`src/rtl/uart_cmd_sequencer_if.sv`:
```
// Byte-receive handshake, framebuffer write port and status for uart_cmd_sequencer.
// master = the sequencer, slave = the receiver/framebuffer side.
interface uart_cmd_sequencer_if #(
    parameter int ADDR_W = 16
) ();
    logic [7:0]        rx_data;
    logic              rx_ready;
    logic              rx_error;
    logic              rx_ack;
    logic [ADDR_W-1:0] wr_addr;
    logic [7:0]        wr_data;
    logic              wr_valid;
    logic              wr_ready;
    logic              busy;
    logic              err_pulse;

    modport master (
        input  rx_data, rx_ready, rx_error, wr_ready,
        output rx_ack, wr_addr, wr_data, wr_valid, busy, err_pulse
    );

    modport slave (
        output rx_data, rx_ready, rx_error, wr_ready,
        input  rx_ack, wr_addr, wr_data, wr_valid, busy, err_pulse
    );
endinterface

```
`src/rtl/uart_cmd_sequencer.sv`:
```
// UART command sequencer: parses 'W' write-burst and 'C' clear packets into framebuffer writes.
// Optional CMD_CHECKSUM_EN: every packet carries a trailing XOR checksum byte.
module uart_cmd_sequencer #(
    parameter int ADDR_W         = 16,
    parameter int TIMEOUT_CYCLES = 1_066_666
) (
    input  logic                  clk,
    input  logic                  rst,
    uart_cmd_sequencer_if.master  bus
);
    localparam int           TW       = $clog2(TIMEOUT_CYCLES + 1);
    localparam logic [TW-1:0] TMO_LAST = TW'(TIMEOUT_CYCLES - 1);

    typedef enum logic [3:0] {
        S_IDLE, S_ADDR_H, S_ADDR_L, S_LEN, S_DATA, S_WRITE,
        S_FILL_VAL, S_FILL, S_W_CSUM, S_C_CSUM
    } state_t;

    state_t            r_state;
    state_t            w_state_next;
    logic              r_ack_d;
    logic              r_err;
    logic [TW-1:0]     r_tmo;
    logic [7:0]        r_addr_h;
    logic [ADDR_W-1:0] r_addr;
    logic [7:0]        r_data;
    logic [8:0]        r_rem;
    logic              w_wait;
    logic              w_take;
    logic              w_tmo_hit;
    logic              w_err;
    logic              w_csum_ok;

`ifdef CMD_CHECKSUM_EN
    logic [7:0] r_csum;
    assign w_csum_ok = (bus.rx_data == r_csum);
`else
    assign w_csum_ok = 1'b1;
`endif

    // rx_ready is still stale the cycle after an ack, so r_ack_d masks it.
    always_comb begin
        w_wait = 1'b0;
        case (r_state)
            S_IDLE, S_ADDR_H, S_ADDR_L, S_LEN, S_DATA,
            S_FILL_VAL, S_W_CSUM, S_C_CSUM: w_wait = 1'b1;
            default: w_wait = 1'b0;
        endcase
        w_take    = w_wait && bus.rx_ready && !r_ack_d;
        w_tmo_hit = w_wait && (r_state != S_IDLE) && !w_take && (r_tmo == TMO_LAST);
    end

    always_ff @(posedge clk or posedge rst) begin
        if (rst) begin
            r_state <= S_IDLE;
        end else begin
            r_state <= w_state_next;
        end
    end

    always_comb begin
        w_state_next = r_state;
        w_err        = 1'b0;
        if (w_take && bus.rx_error) begin
            w_state_next = S_IDLE;
            w_err        = 1'b1;
        end else if (w_tmo_hit) begin
            w_state_next = S_IDLE;
            w_err        = 1'b1;
        end else begin
            case (r_state)
                S_IDLE: begin
                    if (w_take) begin
                        if (bus.rx_data == 8'h57)      w_state_next = S_ADDR_H;
                        else if (bus.rx_data == 8'h43) w_state_next = S_FILL_VAL;
                        else                           w_err        = 1'b1;
                    end
                end
                S_ADDR_H: if (w_take) w_state_next = S_ADDR_L;
                S_ADDR_L: if (w_take) w_state_next = S_LEN;
                S_LEN:    if (w_take) w_state_next = S_DATA;
                S_DATA:   if (w_take) w_state_next = S_WRITE;
                S_WRITE: begin
                    if (bus.wr_ready) begin
                        if (r_rem == 9'd1) begin
`ifdef CMD_CHECKSUM_EN
                            w_state_next = S_W_CSUM;
`else
                            w_state_next = S_IDLE;
`endif
                        end else begin
                            w_state_next = S_DATA;
                        end
                    end
                end
                S_FILL_VAL: begin
                    if (w_take) begin
`ifdef CMD_CHECKSUM_EN
                        w_state_next = S_C_CSUM;
`else
                        w_state_next = S_FILL;
`endif
                    end
                end
                S_C_CSUM: begin
                    if (w_take) begin
                        w_state_next = w_csum_ok ? S_FILL : S_IDLE;
                        w_err        = !w_csum_ok;
                    end
                end
                S_W_CSUM: begin
                    if (w_take) begin
                        w_state_next = S_IDLE;
                        w_err        = !w_csum_ok;
                    end
                end
                S_FILL: if (bus.wr_ready && (&r_addr)) w_state_next = S_IDLE;
                default: w_state_next = S_IDLE;
            endcase
        end
    end

    always_ff @(posedge clk or posedge rst) begin
        if (rst) begin
            r_ack_d  <= 1'b0;
            r_err    <= 1'b0;
            r_tmo    <= '0;
            r_addr_h <= '0;
            r_addr   <= '0;
            r_data   <= '0;
            r_rem    <= '0;
        end else begin
            r_ack_d <= w_take;
            r_err   <= w_err;
            // Timeout only advances while waiting for a byte mid-packet; write stalls hold it.
            if (w_take || r_state == S_IDLE) begin
                r_tmo <= '0;
            end else if (w_wait) begin
                r_tmo <= r_tmo + TW'(1);
            end
            if (w_take) begin
                case (r_state)
                    S_ADDR_H:   r_addr_h <= bus.rx_data;
                    S_ADDR_L:   r_addr   <= ADDR_W'({r_addr_h, bus.rx_data});
                    S_LEN:      r_rem    <= {(bus.rx_data == 8'd0), bus.rx_data};
                    S_DATA:     r_data   <= bus.rx_data;
                    S_FILL_VAL: begin
                        r_data <= bus.rx_data;
                        r_addr <= '0;
                    end
                    default: ;
                endcase
            end
            if (bus.wr_ready && (r_state == S_WRITE || r_state == S_FILL)) begin
                r_addr <= r_addr + ADDR_W'(1);
                if (r_state == S_WRITE) r_rem <= r_rem - 9'd1;
            end
        end
    end

`ifdef CMD_CHECKSUM_EN
    always_ff @(posedge clk or posedge rst) begin
        if (rst) begin
            r_csum <= '0;
        end else if (w_take) begin
            r_csum <= (r_state == S_IDLE) ? bus.rx_data : (r_csum ^ bus.rx_data);
        end
    end
`endif

    assign bus.rx_ack    = w_take;
    assign bus.wr_valid  = (r_state == S_WRITE) || (r_state == S_FILL);
    assign bus.wr_addr   = r_addr;
    assign bus.wr_data   = r_data;
    assign bus.busy      = (r_state != S_IDLE);
    assign bus.err_pulse = r_err;
endmodule

```
`src/flat_wrapper.sv`:
```
// flat-port wrapper written by rule: the top's interface ports become plain ports
module uart_cmd_sequencer_flat 
#(
    parameter int ADDR_W         = 16,
    parameter int TIMEOUT_CYCLES = 1_066_666
)
  (clk, rst, bus_rx_data, bus_rx_ready, bus_rx_error, bus_wr_ready, bus_rx_ack, bus_wr_addr, bus_wr_data, bus_wr_valid, bus_busy, bus_err_pulse);
  uart_cmd_sequencer_if #(.ADDR_W(ADDR_W)) bus_i ();
  input  logic clk;
  input  logic rst;
  input wire logic [$bits(bus_i.rx_data)-1:0] bus_rx_data;
  input wire logic [$bits(bus_i.rx_ready)-1:0] bus_rx_ready;
  input wire logic [$bits(bus_i.rx_error)-1:0] bus_rx_error;
  input wire logic [$bits(bus_i.wr_ready)-1:0] bus_wr_ready;
  output wire logic [$bits(bus_i.rx_ack)-1:0] bus_rx_ack;
  output wire logic [$bits(bus_i.wr_addr)-1:0] bus_wr_addr;
  output wire logic [$bits(bus_i.wr_data)-1:0] bus_wr_data;
  output wire logic [$bits(bus_i.wr_valid)-1:0] bus_wr_valid;
  output wire logic [$bits(bus_i.busy)-1:0] bus_busy;
  output wire logic [$bits(bus_i.err_pulse)-1:0] bus_err_pulse;
  assign bus_i.rx_data = bus_rx_data;
  assign bus_i.rx_ready = bus_rx_ready;
  assign bus_i.rx_error = bus_rx_error;
  assign bus_i.wr_ready = bus_wr_ready;
  assign bus_rx_ack = bus_i.rx_ack;
  assign bus_wr_addr = bus_i.wr_addr;
  assign bus_wr_data = bus_i.wr_data;
  assign bus_wr_valid = bus_i.wr_valid;
  assign bus_busy = bus_i.busy;
  assign bus_err_pulse = bus_i.err_pulse;
  uart_cmd_sequencer #(.ADDR_W(ADDR_W), .TIMEOUT_CYCLES(TIMEOUT_CYCLES)) u_core (.clk(clk), .rst(rst), .bus(bus_i));
endmodule
```
`config.mk`:
```
export PLATFORM = asap7
export DESIGN_NAME = uart_cmd_sequencer_flat
export DESIGN_NICKNAME = d
export VERILOG_FILES = /design/src/rtl/uart_cmd_sequencer_if.sv /design/src/rtl/uart_cmd_sequencer.sv /design/src/flat_wrapper.sv
export SDC_FILE = /design/constraint.sdc
export NUM_CORES = 1
export LEC_CHECK = 0
export ABC_CLOCK_PERIOD_IN_PS = 190
export BUFFER_PORTS_ARGS = -buffer_cell BUFx2_ASAP7_75t_R
export CAP_MARGIN = 20
export CORE_UTILIZATION = 54
export CORNER = BC
export DETAILED_ROUTE_END_ITERATION = 7
export GPL_ROUTABILITY_DRIVEN = 0
export PLACE_DENSITY = 0.75
export SYNTH_ARGS = -nofsm -noshare
export SYNTH_HDL_FRONTEND = slang
export SYNTH_SLANG_ARGS = --single-unit
```
`constraint.sdc`:
```
# times in ps, capacitances in fF
create_clock -name clk -period 190 [get_ports clk]
set_input_delay 9.5 -clock clk [delete_from_list [all_inputs] [get_ports clk]]
set_output_delay 9.5 -clock clk [all_outputs]
set_load 2 [all_outputs]
```
==> run summary, run 1 <==
Status = finished with violations
Violated checks = setup timing
Unique cell type count in the Yosys netlist = 41
Worst endpoint data arrival time = 245 ps
Proportion of layout cells with a drive suffix above 1 = 0.425
Relative slew margins = 0.663
DR vias/cell = 6.85
Worst path max stage delay = 47 ps
Fillers = 490
Most frequent cells in the layout = 94 x BUFx3, 69 x BUFx2, 67 x DFFASRHQNx1, 67 x TIEHIx1, 46 x INVx1
Post-detail-place hpwl = 894 um
DRC viols = 0
Fin. Hold Viols = 0
Worst r2r path cells = 5
TritonCTS clock tree = done
Die Span Y = 12.2 um
Area growth from synthesis to layout = 37.2%
Total track usage = 0.106
Reg2reg end = u_core.r_state[1]$_DFFE_PP0P_
Die width = 12.2 um
Max Slew Vio Count = 0
Final core utilization = 0.757
Clock latency on the worst-skew pair = 47 ps
Longest Clk Path Bufs = 2
# Max-Cap Violations = 0
Final setup vio count = 22
RSZ-0062 raised after global routing = true
Cell family with most CP delay = simple AND/OR/NAND/NOR gates
Vias in the first global route = 4242
DRT Pass-1 Iters = 4
Worst path cell trace = OR5x1 -> OR5x2 -> OA211x2 -> OR4x1 -> AOI21x1
Critical path fanouts, max = 5
CP endpoint kind = flop
Clock transition at the registers of the reported paths = 27 ps
Synthesized area per cell = 0.141 um^2
WL final = 1.30 mm
# port buffers = 40
Final #Nets = 636
Register bit total from synthesis = 67
Hold Path Class = input pin to async pin
Top_reg_cell synth = DFFASRHQNx1
Routed Antenna Nets = 0
PwrDens = 32300 nW/um^2
Least-Margin Pin Slew = 108 ps
Top Ports = 41
Largest net degree at the start of global routing = 68
Fin Hold WS = 2.65 ps
N_diodes = 0
Grt total ovfl = 0
Most common cell after layout, fill and taps aside = BUFx3
Wirelength per Cell = 1.85 um
Final worst slack = -20.8 ps
Initial drt markers = 127
R2R setup slack = -21 ps
CTS root buf = BUFx2
Die Area = 148 um^2
Clk sinks = 67
Pleak = 47.0 nW
YS warnings = 1
Reg-to-reg critical path startpoint = u_core.bus.wr_addr[7]$_DFFE_PP0P_
WP buf/inv = 0
Period utilization = 1.11
DR vias = 4808
Setup WS pre-CTS = -19.8 ps
Max Fclk = 4740 MHz
H-tree depth = 3
Starting Density = 0.552
CP startpoint kind = flop
Total CTS buffers = 9
Final min period = 211 ps
WP data required = 224 ps
Register area share after synthesis = 0.454
Highest-delay cell along the critical path = OR5x2
Total core area = 101 um^2
Cells after synthesis = 396
Setup Skew = 3.97 ps
Placement Rows = 37
Peak supply drop = 15.8 mV
Kind of critical path = flop to flop
Post-synthesis cell area = 56.0 um^2
Global-route wire length before repair = 2.06 mm
Post-synthesis async set-or-reset flop share = 1.00
repair_timing:
item | CTS | global route
setup buffers | 19 | 16
gates cloned | 0 | 1
setup endpoints to repair | 20 | 44
endpoints found under the hold margin | 101 | 0
hold buffers | 20 | 0
gates resized for setup | 7 | 13
pin swaps | 22 | 27
synth_stat cells (8+ instances only):
library cell / n / area share
INVx1: 51 / 0.040
OR3x1: 26 / 0.041
OR2x2: 8 / 0.013
OA211x2: 8 / 0.017
AOI21x1: 10 / 0.021
OA21x2: 23 / 0.042
DFFASRHQNx1: 67 / 0.45
BUFx2: 13 / 0.017
OR5x1: 11 / 0.023
NAND2x1: 39 / 0.061
AND2x2: 14 / 0.022
OR4x1: 11 / 0.020
AO21x1: 20 / 0.031
OAI21x1: 15 / 0.031
AND3x1: 20 / 0.031
where the power goes:
group | leakage, nW | internal (W) | total, W | switching, W
clock network | 1.39 | 0.000206 | 0.000405 | 0.000200
registers | 7.58 | 0.000700 | 0.000826 | 0.000126
logic | 38.0 | 0.000648 | 0.00125 | 0.000600
cell families (layout without fill, tap and decap cells):
family | Yosys count | after routing | synth area share
XOR/XNOR | 8 | 8 | 0.0232
AND/OR/NAND/NOR | 151 | 152 | 0.254
AO/OA/AOI/OAI | 97 | 97 | 0.196
buffers and inverters | 72 | 237 | 0.0717
flip-flops | 67 | 67 | 0.454
other | 1 | 67 | 0.000782
worst reg2reg max path, stage delays in order (launching register included):
cell and delay, ps:
DFFASRHQNx1 46, OR5x1 37, OR5x2 48, OA211x2 30
OR4x1 28, AOI21x1 9
registers in the layout, indices dropped and copies added, names as in the netlist:
| signal | flops |
|---|---|
| u_core.r_tmo | 21 |
| u_core.bus.wr_addr | 16 |
| u_core.r_rem | 9 |
| u_core.bus.wr_data | 8 |
| u_core.r_addr_h | 8 |
| u_core.r_state | 3 |
| u_core.bus.err_pulse | 1 |
| u_core.r_ack_d | 1 |
per-stage QoR:
stage	total power (W)	area, um^2	setup TNS, ps	instances
2_1_floorplan	0.00163	59.5	-184	462
3_3_place_gp	0.00197	69.6	-68.0	631
3_5_place_dp	0.00198	69.6	-93.6	631
4_1_cts	0.00242	74.8	-148	686
5_1_grt	0.00256	76.8	-284	702
6_report	0.00248	76.8	-194	702
worst max path at each step:
stage                                            startpoint                             to  slack [ps]  cells past startpoint
after floorplan           u_core.bus.wr_addr[3]$_DFFE_PP0P_  u_core.r_state[1]$_DFFE_PP0P_         -31                      6
after global placement    u_core.bus.wr_addr[7]$_DFFE_PP0P_  u_core.r_state[1]$_DFFE_PP0P_         -16                      5
after detailed placement  u_core.bus.wr_addr[6]$_DFFE_PP0P_  u_core.r_state[1]$_DFFE_PP0P_         -20                      5
after CTS                 u_core.bus.wr_addr[7]$_DFFE_PP0P_  u_core.r_state[1]$_DFFE_PP0P_         -21                      5
after global routing      u_core.bus.wr_addr[7]$_DFFE_PP0P_  u_core.r_state[1]$_DFFE_PP0P_         -24                      5
final                     u_core.bus.wr_addr[7]$_DFFE_PP0P_  u_core.r_state[1]$_DFFE_PP0P_         -21                      5
final cells by class:
class / instances / area, um^2 / share of cell area
multi-input cells: 257 / 27.1 / 0.353
repair buffers: 168 / 14.9 / 0.195
flip-flops and latches: 67 / 25.4 / 0.331
clock inverters: 2 / 0.160 / 0.00209
clock buffers: 14 / 1.60 / 0.0209
tie cells: 67 / 2.93 / 0.0382
inverters: 53 / 2.48 / 0.0323
well taps: 74 / 2.16 / 0.0281
metal layers:
metal	wire (um)	vias up	GRT usage
M4	177	41	0.0339
M2	439	2590	0.252
M1	-	1782	-
M6	0	0	0
M5	29	0	0.0227
M7	0	-	0
M3	653	395	0.214
Power figures use the tool's default switching activity.
==> run 2: changes to the inputs <==
- CORE_MARGIN: default -> 2
- GPL_ROUTABILITY_DRIVEN: 0 -> default
- SETUP_SLACK_MARGIN: default -> 5.0
==> run 2 against run 1 <==
Compared with the run above: the run still ends with setup timing unresolved; global-route usage decreased by 2.9 points; maximum frequency increased by 1.8%; routed wire length increased by 1.3%; die area increased by 36%; sequential cell count unchanged; via count increased by 0.23%; largest cell class unchanged; largest power group unchanged; highest routed layer unchanged.
==> run summary, run 2 (synthesized netlist as in run 1, its figures left out) <==
# port buffers = 40 (unchanged)
Post-detail-place hpwl = 930 um (+4.0%)
Most frequent cells in the layout = 81 x BUFx3, 70 x BUFx2, 67 x DFFASRHQNx1, 67 x TIEHIx1, 45 x INVx1
DRT Pass-1 Iters = 5 (+1)
Total CTS buffers = 9 (unchanged)
DR vias/cell = 6.97 (+1.8%)
Combinational Power Share = 0.515 (+0.012)
H-tree depth = 3 (unchanged)
# Max-Cap Violations = 0 (unchanged)
Worst endpoint data arrival time = 239 ps (-6 ps)
Overall power = 0.00242 W (-2.5%)
Switching Share = 0.381 (+0.00746)
Fin Hold WS = 3.92 ps (+1.27 ps)
Reg-to-reg critical path startpoint = u_core.bus.wr_addr[6]$_DFFE_PP0P_
Setup Skew = 3.69 ps (-0.276 ps)
Crit path from = u_core.bus.wr_addr[6]$_DFFE_PP0P_
TritonCTS clock tree = done
CTS root buf = BUFx2
Least-Margin Pin Slew = 89.5 ps (-18.3 ps)
Reg2reg end = u_core.r_state[1]$_DFFE_PP0P_
RSZ-0062 raised after global routing = true
Longest Clk Path Bufs = 2 (unchanged)
Clk sinks = 67 (unchanged)
Peak supply drop = 16.3 mV (+2.8%)
Max Fclk = 4830 MHz (+1.8%)
Hold Path Class = input pin to flop
DR vias = 4819 (+0.23%)
Proportion of layout cells with a drive suffix above 1 = 0.418 (-0.00701)
Clock Power Share = 0.141 (-0.022)
DRC viols = 0 (unchanged)
M2 Usage GRT = 0.180 (-0.0713)
Worst Setup EP = u_core.r_state[1]$_DFFE_PP0P_
Fin Setup TNS = -184 ps (+9.72 ps)
Fin. Hold Viols = 0 (unchanged)
Routed Antenna Nets = 0 (unchanged)
Area growth from synthesis to layout = 36.2%
Pleak = 46.2 nW (-1.8%)
Kind of critical path = flop to flop
N_diodes = 0 (unchanged)
Global-route wire length before repair = 2.04 mm (-1.1%)
Final setup vio count = 22 (unchanged)
Total core area = 101 um^2 (-0.53%)
Final #Nets = 626 (-1.6%)
PwrDens = 31700 nW/um^2 (-1.8%)
WP buf/inv = 0 (unchanged)
Status = finished with violations
Vias in the first global route = 4235 (-0.17%)
Die width = 14.2 um (+16%)
R2R setup slack = -17 ps (+4 ps)
Initial drt markers = 140 (+10%)
WP data required = 222 ps (-2 ps)
Worst path cell trace = OR5x1 -> OR5x2 -> OA211x2 -> OR4x1 -> AOI21x1
Critical path fanouts, max = 5 (unchanged)
Top reg by flops = u_core.r_tmo
Clock latency on the worst-skew pair = 45 ps (-2 ps)
Flop pwr share = 0.344 (+0.011)
Internal power = 0.00150 W (-3.7%)
Most common cell after layout, fill and taps aside = BUFx3
Placement Rows = 37 (unchanged)
Largest net degree at the start of global routing = 29 (-57%)
CP startpoint kind = flop
Total track usage = 0.0778 (-0.0285)
Largest register FFs = 21 (unchanged)
WL final = 1.32 mm (+1.3%)
Worst r2r path cells = 5 (unchanged)
Psw = 0.000920 W (-0.60%)
Violated checks = setup timing
Wirelength per Cell = 1.90 um (+2.9%)
Max Slew Vio Count = 0 (unchanged)
Grt total ovfl = 0 (unchanged)
Top Ports = 41 (unchanged)
WP depth = 5 (unchanged)
Clock transition at the registers of the reported paths = 24 ps (-2 ps)
Period utilization = 1.09 (-0.0200)
Starting Density = 0.555 (+0.00295)
Grt M4 use = 0.0178 (-0.0162)
Final min period = 207 ps (-3.79 ps)
CP endpoint kind = flop
Highest-delay cell along the critical path = DFFASRHQNx1
M3 Track Usage GR = 0.159 (-0.0547)
Gpl congestion = 0.590
Cell family with most CP delay = simple AND/OR/NAND/NOR gates
Relative slew margins = 0.720 (+0.0572)
Die Area = 201 um^2 (+36%)
Grt peak-use layer = M2
Worst path max stage delay = 46 ps (-2 ps)
Die Span Y = 14.2 um (+16%)
Final worst slack = -17.0 ps (+3.79 ps)
run 2: changes by cell type in the layout (fill, tap and decap cells not counted), sizes merged:
cell  previous run  this run
AND2            15        14
INV             55        54
BUF            182       173
run 2: worst min-delay path by stage:
stage,startpoint,to,slack [ps],depth (start not counted)
after floorplan,bus_rx_data[3],u_core.r_addr_h[3]$_DFFE_PP0P_,14,1
after global placement,rst,u_core.r_rem[7]$_DFF_PP0_,31,2
after detailed placement,rst,u_core.r_tmo[6]$_DFFE_PP0P_,32,2
after CTS,bus_rx_data[7],u_core.bus.wr_addr[7]$_DFFE_PP0P_,3,4
after global routing,bus_rx_data[5],u_core.r_rem[5]$_DFF_PP0_,2,4
final,bus_rx_data[7],u_core.bus.wr_addr[7]$_DFFE_PP0P_,4,4
run 2: layout make-up:
cell class                      instances  area [um^2]
Multi-Input combinational cell        256         27.4
Sequential cell                        67         25.4
Fill cell                             456         24.7
Timing Repair Buffer                  159         14.2
Tie cell                               67         2.93
Inverter                               53         2.58
Tap cell                               74         2.16
Clock buffer                           14         1.39
Clock inverter                          1       0.0729
run 2: layer usage:
layer / part of all wire / wire (um)
M7: 0 / 0
M2: 0.34 / 443
M5: 0.040 / 53
M6: 0 / 0
M4: 0.12 / 157
M3: 0.50 / 662
run 2: what timing repair did:
action	CTS	global route
hold endpoints to repair	59	0
endpoints found under the setup margin	36	58
gates cloned	0	0
pin swaps	26	24
hold buffers	20	0
resized for setup	13	16
setup buffers	15	17
run 2: per-stage QoR:
| stage | setup slack [ps] | cell area (um^2) | util | instances |
|---|---|---|---|---|
| after floorplan | -31.2 | 59.6 | - | 462 |
| after global placement | -9.07 | 69.5 | 0.689 | 628 |
| after detailed placement | -12.4 | 69.5 | 0.689 | 628 |
| after CTS | -15.6 | 74.4 | 0.738 | 678 |
| after global routing | -20.9 | 76.2 | 0.755 | 691 |
| final | -17.0 | 76.2 | 0.755 | 691 |
run 2: worst register-to-register path, delay by kind of cell (launching register included):
kind	cells	stage delay (ps)
flip-flops	1	46
AO/OA/AOI/OAI	2	38
AND/OR/NAND/NOR	3	110
run 2: power by group through the flow:
| stage | Combinational (W) | Clock (W) | Sequential (W) |
|---|---|---|---|
| global placement | 0.00111 | 0 | 0.000845 |
| floorplan | 0.000763 | 0 | 0.000868 |
| global route | 0.00130 | 0.000361 | 0.000840 |
| finish | 0.00124 | 0.000341 | 0.000831 |
| detailed placement | 0.00112 | 0 | 0.000847 |
| CTS | 0.00119 | 0.000344 | 0.000833 |
==> run 3: changes to the inputs <==
- CORE_ASPECT_RATIO: default -> 1.75
- SKIP_CTS_REPAIR_TIMING: default -> 1
==> run 3 against run 2 <==
Compared with the run above: the flow still finishes with violations (setup timing); sequential power increased by 0.5%; register-to-register slack about the same; maximum frequency decreased by 0.54%; final cell count increased by 3.0%; utilization increased by 0.36 points; critical path type unchanged.
==> run summary, run 3 (synthesized netlist as in run 1, its figures left out) <==
Highest-delay cell along the critical path = DFFASRHQNx1
Final min period = 208 ps (+1.12 ps)
Clock latency on the worst-skew pair = 47 ps (+2 ps)
Internal power = 0.00153 W (+2.3%)
Max Fclk = 4800 MHz (-0.54%)
Worst endpoint data arrival time = 242 ps (+2 ps)
Final worst slack = -18.1 ps (-1.12 ps)
DRC viols = 0 (unchanged)
Vias in the first global route = 4162 (-1.7%)
Starting Density = 0.556 (+0.000804)
M4 routed WL = 114 um (-27%)
Total track usage = 0.0779 (+0.000102)
Max Slew Vio Count = 0 (unchanged)
Global-route wire length before repair = 2.07 mm (+1.4%)
DRT Pass-1 Iters = 4 (-1)
Grt total ovfl = 0 (unchanged)
Pleak = 45.3 nW (-1.9%)
Most common cell after layout, fill and taps aside = BUFx3
Die width = 11.7 um (-18%)
Fin Setup TNS = -220 ps (-36.1 ps)
Longest Clk Path Bufs = 2 (unchanged)
Flop pwr share = 0.340 (-0.004)
Largest register FFs = 21 (unchanged)
# Max-Cap Violations = 0 (unchanged)
Top reg by flops = u_core.r_tmo
Clock Power Share = 0.165 (+0.024)
Violated checks = setup timing
Hold Path Class = input pin to async pin
Psw = 0.000927 W (+0.72%)
H-tree depth = 3 (unchanged)
Cell family with most CP delay = simple AND/OR/NAND/NOR gates
WP data required = 223 ps (about the same)
Total core area = 101 um^2 (-0.14%)
DR vias/cell = 6.71 (-3.7%)
R2R setup slack = -18 ps (about the same)
Top Ports = 41 (unchanged)
PwrDens = 32100 nW/um^2 (+1.3%)
Wirelength per Cell = 1.99 um (+4.6%)
Setup Skew = 3.18 ps (-0.512 ps)
CP endpoint kind = flop
WL final = 1.42 mm (+7.8%)
Worst path cell trace = OR5x1 -> OR5x2 -> BUFx3 -> OR3x1 -> AO21x1 -> AOI22x1
Most frequent cells in the layout = 79 x BUFx3, 67 x DFFASRHQNx1, 67 x TIEHIx1
TritonCTS clock tree = done
Wire length on M3 = 848 um (+28%)
Initial drt markers = 113 (-19%)
# port buffers = 40 (unchanged)
Post-detail-place hpwl = 1.03 mm (+11%)
Critical path fanouts, max = 4 (-1)
CTS root buf = BUFx4
Clk sinks = 67 (unchanged)
Final setup vio count = 25 (+14%)
Status = finished with violations
Kind of critical path = flop to flop
Total CTS buffers = 9 (unchanged)
Clock transition at the registers of the reported paths = 17 ps (-7 ps)
Least-Margin Pin Slew = 101 ps (+11.8 ps)
RSZ-0062 raised after global routing = true
N_diodes = 0 (unchanged)
CP startpoint kind = flop
Die Span Y = 17.5 um (+23%)
Gpl congestion = 0.598 (+1.3%)
Final core utilization = 0.759 (+0.00355)
Largest net degree at the start of global routing = 29 (unchanged)
WL M2 = 395 um (-11%)
Fin. Hold Viols = 0 (unchanged)
DR vias = 4780 (-0.81%)
Switching Share = 0.377 (-0.00357)
Peak supply drop = 8.12 mV (-50%)
Die Area = 204 um^2 (+1.6%)
Fillers = 502 (+10%)
Worst path max stage delay = 44 ps (about the same)
WP buf/inv = 1 (+1)
Proportion of layout cells with a drive suffix above 1 = 0.414 (-0.00447)
Routed Antenna Nets = 0 (unchanged)
Area growth from synthesis to layout = 36.6%
Final #Nets = 622 (-0.64%)
Relative slew margins = 0.683 (-0.0368)
Placement Rows = 49 (+32%)
Period utilization = 1.10 (+0.00591)
Combinational Power Share = 0.495 (-0.020)
run 3: worst paths after layout:
| kind | from | to | cells after the start |
|---|---|---|---|
| worst min-delay path | rst | u_core.r_rem[2]$_DFF_PP0_ | 4 |
| worst max register to register | u_core.bus.wr_addr[5]$_DFFE_PP0P_ | u_core.bus.wr_addr[14]$_DFFE_PP0P_ | 6 |
| max in group asynchronous | rst | u_core.bus.wr_addr[4]$_DFFE_PP0P_ | 5 |
| worst max-delay path | u_core.bus.wr_addr[5]$_DFFE_PP0P_ | u_core.bus.wr_addr[14]$_DFFE_PP0P_ | 6 |
| min in group clk | bus_rx_data[5] | u_core.r_rem[5]$_DFF_PP0_ | 4 |
| worst min register to register | u_core.r_rem[7]$_DFF_PP0_ | u_core.r_rem[7]$_DFF_PP0_ | 1 |
run 3: cell type report:
type / count / area [um^2] / area share
clock buffers: 13 / 1.57 / 0.0206
clock inverters: 3 / 0.233 / 0.00305
inverters: 53 / 2.45 / 0.0320
multi-input cells: 257 / 27.3 / 0.357
flip-flops and latches: 67 / 25.4 / 0.332
well taps: 98 / 2.86 / 0.0374
tie cells: 67 / 2.93 / 0.0383
repair buffers: 154 / 13.7 / 0.179
run 3: stage by stage:
stage / area [um^2] / cells / hold slack [ps] / setup slack [ps] / total power (W)
after detailed placement: 70.1 / 653 / 29.4 / -13.2 / 0.00198
after floorplan: 59.6 / 462 / 14.4 / -31.2 / 0.00163
after global placement: 70.1 / 653 / 27.7 / -9.61 / 0.00196
after CTS: 71.9 / 669 / -21.3 / -22.0 / 0.00237
final: 76.5 / 712 / 1.91 / -18.1 / 0.00246
after global routing: 76.5 / 712 / 1.66 / -20.4 / 0.00253
run 3: power by group through the flow:
| stage | sequential, W | clock, W | combinational (W) |
|---|---|---|---|
| detailed placement | 0.000846 | 0 | 0.00113 |
| global placement | 0.000841 | 0 | 0.00112 |
| floorplan | 0.000868 | 0 | 0.000763 |
| global route | 0.000844 | 0.000423 | 0.00126 |
| finish | 0.000835 | 0.000405 | 0.00122 |
| CTS | 0.000834 | 0.000403 | 0.00114 |
run 3: metal layers:
layer | track usage | part of all wire | vias to the layer above
M3 | 0.193 | 0.60 | 328
M4 | 0.0204 | 0.080 | 50
M1 | - | - | 1754
M2 | 0.138 | 0.28 | 2648
M7 | 0 | 0 | -
M6 | 0 | 0 | 0
M5 | 0.0205 | 0.042 | 0
run 3: worst register-to-register path, delay by kind of cell, from the launching register on:
kind            cells  stage delay (ps)
compound gates      2               27
buf+inv             1               20
flops               1               44
simple gates        3              104
